<file path="src/rtl/queue_pkg.sv">
// rtl/queue_pkg.sv - shared constants and helpers for the occupancy queue family
package queue_pkg;

  localparam int DEFAULT_DATA_W = 8;
  localparam int DEFAULT_DEPTH  = 16;

  // Widest mask the thermometer helper produces; callers truncate to their depth.
  localparam int THERMO_MAX_W = 256;

  // Occupancy counter width: must hold every value 0..depth inclusive.
  function automatic int cnt_width(input int depth);
    return $clog2(depth + 1);
  endfunction

  // Thermometer decode: bit i is set iff i < count.
  function automatic logic [THERMO_MAX_W-1:0] thermo_decode(input int unsigned count);
    logic [THERMO_MAX_W-1:0] mask;
    mask = '0;
    for (int unsigned i = 0; i < THERMO_MAX_W; i++) begin
      mask[i] = (i < count);
    end
    return mask;
  endfunction

endpackage

</file>
<file path="src/rtl/queue_thermo.sv">
// rtl/queue_thermo.sv - combinational occupancy count to thermometer mask decoder
module queue_thermo
  import queue_pkg::*;
#(
  parameter int DEPTH = DEFAULT_DEPTH,
  parameter int CNT_W = cnt_width(DEPTH)
) (
  input  logic [CNT_W-1:0] count,
  output logic [DEPTH-1:0] mask
);

  // Decode the count into a mask; bits above DEPTH-1 are dropped by the width cast.
  always_comb begin
    mask = DEPTH'(thermo_decode(32'(count)));
  end

endmodule

</file>
<file path="src/rtl/param_queue.sv">
// rtl/param_queue.sv - parametrised circular-buffer FIFO with occupancy outputs (optional QUEUE_ERR_EN sticky error flags)
module param_queue
  import queue_pkg::*;
#(
  parameter  int DATA_W = DEFAULT_DATA_W,
  parameter  int DEPTH  = DEFAULT_DEPTH,
  localparam int CNT_W  = cnt_width(DEPTH)
) (
  input  logic              clk,
  input  logic              rst,
  input  logic              push,
  input  logic [DATA_W-1:0] push_data,
  input  logic              pop,
  output logic [DATA_W-1:0] pop_data,
  output logic              full,
  output logic              empty,
  output logic [CNT_W-1:0]  size,
  output logic [DEPTH-1:0]  valid
`ifdef QUEUE_ERR_EN
  ,
  output logic              overflow,
  output logic              underflow
`endif
);

  localparam int PTR_W = $clog2(DEPTH);

  logic [DATA_W-1:0] mem [DEPTH];
  logic [PTR_W-1:0]  head;
  logic [PTR_W-1:0]  tail;
  logic              push_ok;
  logic              pop_ok;

  // Flags come from the occupancy counter only, so pointer equality is never ambiguous.
  always_comb begin
    full    = (size == CNT_W'(DEPTH));
    empty   = (size == '0);
    // A pop in the same cycle frees the slot, so a push into a full queue still lands.
    push_ok = push & (~full | pop);
    pop_ok  = pop & ~empty;
    // Head word falls through; forced to zero when nothing is queued.
    pop_data = empty ? '0 : mem[head];
  end

  // Pointer and occupancy state; reset discards all queued contents and beats any strobe.
  always_ff @(posedge clk) begin
    if (rst) begin
      head <= '0;
      tail <= '0;
      size <= '0;
    end else begin
      if (push_ok) begin
        tail <= tail + PTR_W'(1);
      end
      if (pop_ok) begin
        head <= head + PTR_W'(1);
      end
      size <= size + CNT_W'(push_ok) - CNT_W'(pop_ok);
    end
  end

  // Storage array has no reset; a write is suppressed while reset is asserted.
  always_ff @(posedge clk) begin
    if (!rst && push_ok) begin
      mem[tail] <= push_data;
    end
  end

  queue_thermo #(
    .DEPTH (DEPTH),
    .CNT_W (CNT_W)
  ) u_thermo (
    .count (size),
    .mask  (valid)
  );

`ifdef QUEUE_ERR_EN
  // Sticky error flags: record dropped pushes and pops until the next reset.
  always_ff @(posedge clk) begin
    if (rst) begin
      overflow  <= 1'b0;
      underflow <= 1'b0;
    end else begin
      if (push && full && !pop) begin
        overflow <= 1'b1;
      end
      if (pop && empty) begin
        underflow <= 1'b1;
      end
    end
  end
`endif

endmodule
</file>
<file path="config.mk">
export PLATFORM = ihp-sg13g2
export DESIGN_NAME = param_queue
export DESIGN_NICKNAME = d
export VERILOG_FILES = /design/src/rtl/queue_pkg.sv /design/src/rtl/queue_thermo.sv /design/src/rtl/param_queue.sv
export SDC_FILE = /design/constraint.sdc
export NUM_CORES = 1
export LEC_CHECK = 0
export BUFFER_PORTS_ARGS = -buffer_cell sg13g2_buf_2
export CAP_MARGIN = 25
export CORE_UTILIZATION = 65
export CTS_CLUSTER_SIZE = 7
export DETAILED_ROUTE_END_ITERATION = 6
export PLACE_DENSITY = 0.88
export SLEW_MARGIN = 0
export SYNTH_ARGS = -nofsm -noshare
export SYNTH_HDL_FRONTEND = slang
export SYNTH_SLANG_ARGS = --single-unit
</file>
<file path="constraint.sdc">
create_clock -name clk -period 2.5 [get_ports clk]
set_input_delay 0.25 -clock clk [delete_from_list [all_inputs] [get_ports clk]]
set_output_delay 0.25 -clock clk [all_outputs]
set_load 0.005 [all_outputs]
</file>
-- Word-level counts from Yosys, hierarchy flattened
Memory sizes are Yosys's and may differ from the RTL's. A register that Yosys moved wholly into a read port is not among the register bits.
Index checks and enable logic that the tools add are counted.
- register bits: 13
- latch bits: 0
- bits in writable memories: 128
- bits in read-only memories: 0
- bits of input ports: 12
- output and inout port bits: 31
- logic and storage cells: 38
- memories: 1
- add/sub/neg operators: 4
- multipliers: 0
- div/mod/pow operators: 0
- $lt $le $gt $ge: 16
- eq/ne operators: 1
- shift operators: 0
- multiplexer cells: 5
- bitwise gates (word level): 5
- reduce and logical (&&, ||, !) cells: 3
- memory list (name ; depth ; bits a word ; rd ports ; clocked after memory_dff ; write ports ; line ; source):
    mem ; 16 ; 8 ; 1 ; 1 ; 1 ; param_queue.sv:28 ; logic [DATA_W-1:0] mem [DEPTH];
- operator list (kind ; count):
    less-than comparator 4 x 5 -> 1 bit (first input constant) ; 8
    less-than comparator 3 x 5 -> 1 bit (first input constant) ; 4
    less-than comparator 1 x 5 -> 1 bit (first input constant) ; 2
    less-than comparator 2 x 5 -> 1 bit (first input constant) ; 2
    adder 4 x 1 -> 4 bit (second input constant) ; 2
    two-way mux 4 bit ; 2
    two-way mux 8 bit ; 1
    adder 5 x 1 -> 5 bit ; 1
    == test 5 bit (second input constant) ; 1
    logical NOT 5 bit ; 1
    subtractor 5 x 1 -> 5 bit ; 1
    bitwise AND 1 bit ; 2
    two-way mux 1 bit ; 2
    inverter 1 bit ; 2
    logical AND 1 bit ; 1
    logical NOT 1 bit ; 1
    OR 1 bit ; 1

-- Logic depth before layout (Yosys ltp)
Gate-level depths: netlist (run 1).
- depth after elaboration: 7
- mapped depth: 10
- mapped depth without buffers: 8

-- Cells and area by module
A second synthesis (run 1) with hierarchy kept.
- cells, all modules: 536
- area total of the unflattened synthesis: 13096.3 µm²
- modules (own cells, without submodules) (module ; instances ; cells an instance ; area an instance (µm²) ; sequential area each (µm²)):
    param_queue ; 1 ; 508 ; 12869.5 ; 7103.4
    queue_thermo ; 1 ; 28 ; 226.8 ; 0.0

-- Worst setup path before layout (run 1)
No wires, ideal clock.
- kind: reg2out
- start point: register (tool-made name)
- end point: output pop_data[0]
- arrival: 1.016 ns
- data required time: 2.250 ns
- setup slack: 1.234 ns
- stages on the path, launching flop included: 6
- buffers on the path: 2
- cell sequence: dfrbpq_1 buf_2 buf_2 mux4_1 mux4_1 and2_1
- RTL lines (element ; line ; source):
    end: declaration ; param_queue.sv:14 ; output logic [DATA_W-1:0] pop_data,

==> metrics.cfg, run 1 <==
[setup_path]
crit_family = multiplexers
crit_path_max_incr_delay_ns = 0.41
cp-end-kind = output port
cp_slowest_cell = buf_1
cp_num_buf_inv = 2
r2r-start = size[0]
crit_top_cell = mux4_1
path_cells = buf_1 -> mux4_1 -> mux4_1 -> and2_1 -> buf_2
worst-path-max-fanout = 8
worstPathRequired_ns = 2.25
cp-start-kind = flip-flop
timing_worst_setup_path_type = reg -> out
cp.arrival_ns = 1.85

[route]
viasPerCell = 6.153
drt.antenna.violating_nets = 0
dr.pass1.iters = 4
wire_per_inst_microns = 31.83
drc = 0
drtIter0Drc = 243
routed_wl_mm = 23.05
num_vias = 4455

[power_and_ir_drop]
ir_worst_vdd_mv = 6.512
power-per-cell-area_nw_per_um2 = 485.6
leakage_nw = 356.0
total_power_mw = 7.497

[global_route]
antenna_found_initial = 0
overflow = 0
track_usage_pct = 10.35
grt_max_degree = 17
grt_pass1_wl_mm = 35.23
grt_pass1_vias = 4675

[timing]
rsz0062_at_grt = false
finalClockSkew_ns = 0.009297
fanout_violations = 1
hold_viol_final = 0
period_share_pct = 83.93
slew_headroom_pct = 71.93
fin_crit_ns = 2.098
fmax_mhz = 476.6
tns_ns = 0
hold_ws_ns = 0.08981
drv_slew = 0
setup_violations = 0
worst_slew_pin_slew_ns = 0.7039

[die]
rows = 36
coreArea_sq_um = 19010
die_y_microns = 175.4
die_x_microns = 175.4
n_tap_cell = 0
die_area_sq_um = 30750
start_util_pct = 67.36
io_pins = 43

[yosys]
synth_cells = 494
yosys_warnings = 1
synth.yosys.seq_area_share_pct = 55.48
synthesis.area_sq_um = 12800
avgSynthCellArea_sq_um = 25.92
synthDistinctLibCells = 35
ys_ff_latch = 145

[placement]
place_congestion = 0.4657
hpwl_mm = 14.85
io_buffers = 42

[status]
violations = fanout limit
status = complete, but fails checks

[clock_network]
insertion_delay_ns = 0.37
cts_setup_buffers = 0
cts_max_path_buffers = 3
hold_buffers = 0
cts_root_buf = buf_8
cts.sinks = 145
cts_inserted_buffers = 49
cts_resized = 0
cts_tree = built
clk_pin_slew_worst_paths_ns = 0.03
htree_num_levels = 5

[layout]
fin_util_pct = 81.21
final_cell_mix = 145 x dfrbpq_1, 145 x tiehi, 128 x mux2_1
seq_area_sq_um = 7103
area_delta_synth_final_pct = 20.56
multi_input_comb_area_sq_um = 5008
fin_nets = 723
fillers = 610
diodes = 0
drive_gt1_share_pct = 15.33

[worst_hold_path]
worstHoldStart = push_data[1]
worst_hold_path_type = in -> reg

[run]
maxCapViolations = 0

layout make-up:
type / count / area share [%]
sequential: 145 / 46.02
multi-input combinational: 285 / 32.44
clock buffer: 49 / 9.744
tie: 145 / 6.817
timing repair buffer: 76 / 4.067
clock inverter: 15 / 0.5289
inverter: 9 / 0.3879
worst reg2reg max path: cells and delay by family (launching register included):
family / cells / stage delay [ns]
simple gates: 4 / 0.99
flops: 1 / 0.27
mux: 1 / 0.30
cell usage after synthesis:
| cell type | number | area share, % |
|---|---|---|
| dfrbpq_1 | 145 | 55 |
| mux2_1 | 128 | 18 |
| mux4_1 | 40 | 12 |
| buf_1 | 27 | 1.5 |
| nand2_1 | 22 | 1.2 |
| nor2_1 | 17 | 0.96 |
| buf_2 | 11 | 0.78 |
| buf_4 | 10 | 1.1 |
| and2_1 | 9 | 0.64 |
| o21ai_1 | 9 | 0.64 |
| inv_1 | 7 | 0.30 |
| nand2b_1 | 7 | 0.50 |
| xnor2_1 | 6 | 0.68 |
| xor2_1 | 5 | 0.57 |
| a21oi_1 | 4 | 0.28 |
| buf_8 | 4 | 0.74 |
| nand3_1 | 4 | 0.28 |
| nor2b_1 | 4 | 0.28 |
| a21o_1 | 3 | 0.30 |
| nand4_1 | 3 | 0.26 |
| nor2_2 | 3 | 0.26 |
| nor2b_2 | 3 | 0.30 |
| nor3_2 | 3 | 0.38 |
| or2_2 | 3 | 0.26 |
| a22oi_1 | 2 | 0.17 |
| buf_16 | 2 | 0.71 |
| inv_4 | 2 | 0.17 |
| nor3_1 | 2 | 0.14 |
| nor4_2 | 2 | 0.34 |
| or3_2 | 2 | 0.23 |
| a21oi_2 | 1 | 0.11 |
| and2_2 | 1 | 0.085 |
| and3_1 | 1 | 0.099 |
| or2_1 | 1 | 0.071 |
| tiehi | 1 | 0.057 |
final timing paths:
check                                   end  slack, ns  cells after the start
worst min-delay path             mem[11][1]       0.09                      2
worst min register to register    mem[8][6]       0.31                      1
worst max register to register    mem[0][2]       0.82                      5
worst max-delay path            pop_data[4]       0.40                      5
kinds of logic after synthesis:
family	count (synthesis)	share of synthesized area, %
buffers and inverters	63	5.356
DFF	145	55.48
and+or+nand+nor	87	6.320
muxes	168	30.04
xor gates and xnor gates	11	1.247
AOI/OAI and AO/OA	19	1.501
other	1	0.05668
through the flow:
| step | setup slack, ns | instance area, sq um | std cells |
|---|---|---|---|
| after global routing | 0.3176 | 15440 | 724 |
| after floorplan | 1.234 | 13850 | 638 |
| after CTS | 0.4064 | 15440 | 724 |
| after global placement | 0.8247 | 13850 | 660 |
| after detailed placement | 0.7887 | 13850 | 660 |
| final | 0.4017 | 15440 | 724 |
flip-flops by register name (all words and copies together), names as in the netlist, named ones only:
register  count
tail          4
size          5
head          4
mem         128
power by group:
group | switching, mW | total, mW | internal, mW
sequential | 0.150 | 3.67 | 3.52
combinational | 0.486 | 1.09 | 0.604
clock | 0.820 | 2.73 | 1.91
total | 1.46 | 7.50 | 6.04
metal layers:
layer   global-route usage (%)  wire length, microns
Metal2                   28.18                 13260
Metal4                  0.2058                   587
Metal5                       0                    12
Metal3                   14.61                  9186
Note: power is estimated with default switching activity, not from simulation.
==> run 2, diff against run 1 <==
CORE_UTILIZATION = 54   (was 65)
PLACE_DENSITY = 0.78   (was 0.88)
clock period = 1.81 ns   (was 2.5 ns; I/O delays follow)
==> run 2 against run 1 <==
The run still ends with fanout limit unresolved. Critical path type unchanged. Die area grew 16%. Clock skew grew 0.00053 ns. Flip-flop and latch count is the same. Via count shrank 2.4%. Clock-buffer cell count is the same. Non-clock buffer count grew 10. Worst hold slack lost 0.067 ns. Critical path depth grew 1. Register-to-register slack lost 0.57 ns. First-iteration DRC count shrank 6.2%.
==> metrics.cfg, run 2 (synthesis gave the netlist of run 1 again) <==
[setup_path]
crit_family = multiplexers
worst-path-max-fanout = 7
r2r_slack_ns = 0.25
worstPathRequired_ns = 1.63
rr_endpoint = mem[12][0]
cp_num_buf_inv = 3
path_cells = buf_4 -> buf_2 -> mux4_1 -> mux4_1 -> and2_1 -> buf_2
cp.arrival_ns = 1.55
r2r-start = size[1]
cp_slowest_cell = mux4_1
timing_worst_setup_path_type = reg -> out
cp-start-kind = flip-flop
r2r_cells = 5
crit_path_max_incr_delay_ns = 0.26
cp-end-kind = output port

[placement]
hpwl_mm = 15.91
io_buffers = 42
place_congestion = 0.5661
pre_cts_ws_ns = 0.3041

[power_and_ir_drop]
p_sw_mw = 2.048
leakage_nw = 598.6
total_power_mw = 10.42
power-per-cell-area_nw_per_um2 = 668.1
p_int_mw = 8.369
clockPowerShare_pct = 36.5
p_sw_share_pct = 19.66
ir_worst_vdd_mv = 4.637
comb_power_share_pct = 15.0
seqPwrFrac_pct = 48.5

[die]
die_x_microns = 189.0
rows = 40
start_util_pct = 55.13
die_area_sq_um = 35720
n_tap_cell = 0
io_pins = 43
die_y_microns = 189.0
coreArea_sq_um = 23220

[worst_hold_path]
hold_depth = 2
worst_hold_path_type = in -> reg
worstHoldStart = push_data[5]
hold-path-endpoint = mem[15][5]

[timing]
finalClockSkew_ns = 0.009822
worst_slew_pin_slew_ns = 0.5836
hold_viol_final = 0
fin_crit_ns = 1.727
rsz0062_at_grt = false
fanout_violations = 1
drv_slew = 0
fmax_mhz = 579.1
final_critical_path_setup_slack_ns = 0.08327
period_share_pct = 95.40
tns_ns = 0
setup_violations = 0
slew_headroom_pct = 76.72

[route]
metal4_length_microns = 360
wl_metal3_mm = 10.39
drc = 0
wl_metal2_mm = 12.01
wire_per_inst_microns = 31.01
drt.antenna.violating_nets = 0
drtIter0Drc = 228
viasPerCell = 5.922
dr.pass1.iters = 4
routed_wl_mm = 22.76
num_vias = 4347

[global_route]
antenna_found_initial = 0
grt_pass1_vias = 4794
track_usage_pct = 8.844
overflow = 0
grt_pass1_wl_mm = 35.32
grt_max_degree = 17

[clock_network]
cts_tree = built
insertion_delay_ns = 0.37
cts_inserted_buffers = 49
cts_max_path_buffers = 3
cts.sinks = 145
htree_num_levels = 5
clk_pin_slew_worst_paths_ns = 0.03
cts_root_buf = buf_8

[layout]
diodes = 0
drive_gt1_share_pct = 16.89
largest_register = mem
largest_registers = mem (128), size (5)
largest_reg_flops = 128
fin_nets = 733
fin_util_pct = 67.14
area_delta_synth_final_pct = 21.78
final_cell_mix = 145 x dfrbpq_1, 145 x tiehi, 128 x mux2_1

[status]
status = complete, but fails checks
violations = fanout limit

[run]
maxCapViolations = 0

## run 2: cell types whose count changed in the layout (fill, tap and decap cells not counted), sizes merged
cell and change:
buf +7, dlygate4sd3 +3
## run 2: what timing repair did
| item | in CTS | in global routing |
|---|---|---|
| hold buffers | 3 | 0 |
| cloned | 0 | 0 |
| endpoints found under the setup margin | 5 | 6 |
| gates resized for setup | 3 | 5 |
| endpoints found under the hold margin | 4 | 0 |
| setup buffers | 0 | 0 |
## run 2: per-stage QoR
stage          area (sq um)  instances  hold WS (ns)
6_report              15590        734       0.02307
5_1_grt               15590        734     0.0008775
4_1_cts               15580        734      0.006770
3_5_place_dp          13930        667        0.3103
3_3_place_gp          13930        667        0.3055
2_1_floorplan         13850        638        0.2831
## run 2: how the worst max path moves through the flow
stage / startpoint / endpoint / slack [ns] / depth (start not counted)
2_1_floorplan: size[4] / mem[0][0] / 0.61 / 7
3_3_place_gp: size[4] / mem[12][6] / 0.29 / 5
3_5_place_dp: size[1] / mem[12][7] / 0.30 / 5
4_1_cts: size[3] / pop_data[6] / 0.004 / 9
5_1_grt: flip-flop / pop_data[0] / 0.0001 / 6
6_report: flip-flop / pop_data[0] / 0.08 / 6
## run 2: routing by layer
metal | up-vias | track usage (%) | share of wire [%]
Metal1 | 2241 | - | -
Metal2 | 2052 | 21.40 | 53
Metal3 | 54 | 14.68 | 46
Metal4 | 0 | 0 | 1.6
Metal5 | - | 0 | 0
## run 2: power by group through the flow
stage / Clock (mW) / Sequential, mW / Combinational (mW)
2_1_floorplan: 0 / 5.00 / 1.13
3_3_place_gp: 0 / 5.07 / 1.51
3_5_place_dp: 0 / 5.09 / 1.55
4_1_cts: 3.83 / 5.05 / 1.56
5_1_grt: 3.99 / 5.08 / 1.70
6_report: 3.81 / 5.05 / 1.56
## run 2: layout make-up
cell class              count  area [sq um]
fillers                   988          7631
flip-flops and latches    145          7103
multi-input cells         285          5008
clock buffers              49          1504
tie cells                 145          1052
repair buffers             86         783.8
clock inverters            15         81.65
inverters                   9         59.88
## run 2: worst reg2reg max path, stage delays in order (launching register included)
cell	delay [ns]
dfrbpq_1	0.26
nor4_2	0.11
and2_2	0.12
or3_2	0.21
nor3_2	0.47
mux2_1	0.28
==> run 3, diff against run 2 <==
SYNTH_HIERARCHICAL = 1   (was not set)
==> run 3 against run 2 <==
The run still ends with fanout limit unresolved. Power down 2.6%. Clock-buffer cell count unchanged. Via count increased by 7.5%. Sequential power fell by 4%. Highest routed layer is now Metal5.
==> metrics.cfg, run 3 <==
[status]
status = complete, but fails checks
violations = fanout limit

[worst_hold_path]
hold-path-endpoint = mem[9][6]
worst_hold_path_type = in -> reg
worstHoldStart = push_data[6]
hold_depth = 2

[timing]
period_share_pct = 94.77
fmax_mhz = 583.0
hold_viol_final = 0
slew_headroom_pct = 69.35
fanout_violations = 1
setup_violations = 0
worst_slew_pin_slew_ns = 0.7685
hold_ws_ns = 0.04466
fin_crit_ns = 1.715
finalClockSkew_ns = 0.02071
drv_slew = 0

[route]
wl_metal2_mm = 12.23
drt.antenna.violating_nets = 0
drtIter0Drc = 293
viasPerCell = 5.915
drc = 0
wl_metal3_mm = 9.993
routed_wl_mm = 22.92
dr.pass1.iters = 4
wire_per_inst_microns = 29.01
metal4_length_microns = 683
num_vias = 4673

[die]
die_x_microns = 190.7
coreArea_sq_um = 23440
start_util_pct = 55.87
io_pins = 43
die_y_microns = 190.7
rows = 40
n_tap_cell = 0
die_area_sq_um = 36380

[yosys]
yosys-top-cells-area = dfrbpq_1 54%, mux2_1 21%, mux4_1 9.3%, buf_8 2.2%, buf_1 1.7%
synthesis.area_sq_um = 13100
synthTopCellsByCount = 151 x mux2_1, 145 x dfrbpq_1, 32 x mux4_1, 31 x buf_1, 26 x nor2_1
synthDominantCellAreaShare_pct = 54.24
avgSynthCellArea_sq_um = 24.43
synth_cells = 536
synth.largest_area_cell = dfrbpq_1
synthDistinctLibCells = 35
yosys_warnings = 4
ys_ff_latch = 145
synth.most_common_cell = mux2_1
synth_ff_type = dfrbpq_1
synth.yosys.seq_area_share_pct = 54.24

[setup_path]
path_cells = buf_8 -> buf_1 -> mux4_1 -> mux2_1 -> nor2b_1 -> nor3_1 -> buf_2
r2r_cells = 4
worstPathRequired_ns = 1.63
crit_family = multiplexers
worst-path-max-fanout = 8
timing_worst_setup_path_type = reg -> out
r2r_slack_ns = 0.28
cp_num_buf_inv = 3
crit_path_max_incr_delay_ns = 0.27
cp_slowest_cell = mux4_1
cp-end-kind = output port
r2r-start = size[4]
rr_endpoint = mem[12][5]
cp-start-kind = flip-flop
cp.arrival_ns = 1.53

[layout]
seq_area_sq_um = 7107
instances_no_fill = 790
multi_input_comb_area_sq_um = 5256
fin_nets = 789
largest_reg_flops = 128
stdcell_area_sq_um = 15930
largest_register = mem
area_delta_synth_final_pct = 21.60
largest_registers = mem (128), size (5)
drive_gt1_share_pct = 13.67
fillers = 1005
layout_commonest_cell = mux2_1
final_cell_mix = 151 x mux2_1, 145 x tiehi, 143 x dfrbpq_1
diodes = 0

[global_route]
track_usage_pct = 8.757
grt_pass1_wl_mm = 36.02
grt_max_degree = 17
antenna_found_initial = 0
overflow = 0
grt_pass1_vias = 4977

[clock_network]
cts_tree = built
cts_max_path_buffers = 3
cts.sinks = 145
htree_num_levels = 5
clk_pin_slew_worst_paths_ns = 0.03
cts_inserted_buffers = 49
cts_root_buf = buf_8
insertion_delay_ns = 0.38

[power_and_ir_drop]
total_power_mw = 10.14
p_sw_share_pct = 18.98
seqPwrFrac_pct = 48.1
leakage_nw = 593.3
ir_worst_vdd_mv = 4.883
power-per-cell-area_nw_per_um2 = 637.0
p_sw_mw = 1.925
comb_power_share_pct = 14.5
p_int_mw = 8.219
clockPowerShare_pct = 37.4

[placement]
dpl.cell_count = 722
hpwl_mm = 16.21
post_dp_cell_area_sq_um = 14280
place_congestion = 0.5026
io_buffers = 42

[run]
maxCapViolations = 0

[run 3: changes by cell type in the layout (fill, tap and decap cells not counted), sizes merged, moves of 6 or more]
cell,change
nand2,-6
nor2,+8
and2,-6
mux2,+23
buf,+17
nor3,+7
nand3,+11
nor2b,+10
mux4,-8
o21ai,+6
[run 3: cell families (layout without fill, tap and decap cells)]
| group | Yosys count | count (layout) | share of synthesized area, % |
|---|---|---|---|
| AOI/OAI and AO/OA | 26 | 26 | 1.884 |
| xor gates and xnor gates | 3 | 3 | 0.3325 |
| buffers and inverters | 67 | 177 | 5.569 |
| DFF | 145 | 145 | 54.24 |
| muxes | 183 | 183 | 30.23 |
| other | 1 | 145 | 0.05542 |
| and+or+nand+nor | 111 | 111 | 7.689 |
[run 3: worst reg2reg max path, stage delays in order, from the launching register on]
cell      delay [ns]
dfrbpq_1        0.24
nor2b_1         0.15
a21oi_2         0.17
nand3_1         0.60
mux2_1          0.26
[run 3: cell type report]
type / instances / area share (%)
clock buffer: 49 / 9.445
clock inverter: 15 / 0.5127
inverter: 11 / 0.3760
multi-input combinational: 323 / 33.01
sequential: 145 / 44.63
tie: 145 / 6.608
timing repair buffer: 102 / 5.423
[run 3: power groups by stage]
stage / clock (mW) / sequential, mW / combinational, mW
3_3_place_gp: 0 / 4.90 / 1.42
2_1_floorplan: 0 / 4.85 / 1.11
3_5_place_dp: 0 / 4.91 / 1.45
6_report: 3.80 / 4.87 / 1.47
5_1_grt: 3.99 / 4.90 / 1.59
4_1_cts: 3.82 / 4.88 / 1.47
[run 3: metrics by stage]
| stage | setup WS [ns] | TNS, ns | utilization (%) |
|---|---|---|---|
| floorplan | 0.5659 | 0 | - |
| global placement | 0.1666 | 0 | 60.93 |
| detailed placement | 0.08661 | 0 | 60.93 |
| CTS | 0.02869 | 0 | 67.80 |
| global route | -0.0001491 | -0.0001491 | 67.93 |
| finish | 0.09459 | 0 | 67.93 |
[run 3: per-layer routing]
metal / part of all wire, % / global-route usage (%) / vias to the layer above
Metal4: 3.0 / 0 / 3
Metal2: 53 / 22.17 / 2154
Metal1: - / - / 2409
Metal3: 44 / 13.74 / 107
Metal5: 0.039 / 0 / -
[run 3: worst max-delay path by stage]
stage | from | to | slack (ns) | cells after the start
3_5_place_dp | rst | mem[9][7] | 0.09 | 5
4_1_cts | flip-flop | pop_data[4] | 0.03 | 7
2_1_floorplan | size[2] | mem[15][0] | 0.57 | 6
6_report | flip-flop | pop_data[4] | 0.09 | 7
3_3_place_gp | rst | mem[9][4] | 0.17 | 5
5_1_grt | flip-flop | pop_data[4] | -0.0001 | 7
[run 3: timing repair]
item / CTS / global route
hold buffers: 1 / 1
setup endpoints to repair: 6 / 2
hold endpoints to repair: 1 / 3
setup buffers: 0 / 2
gates resized for setup: 3 / 0
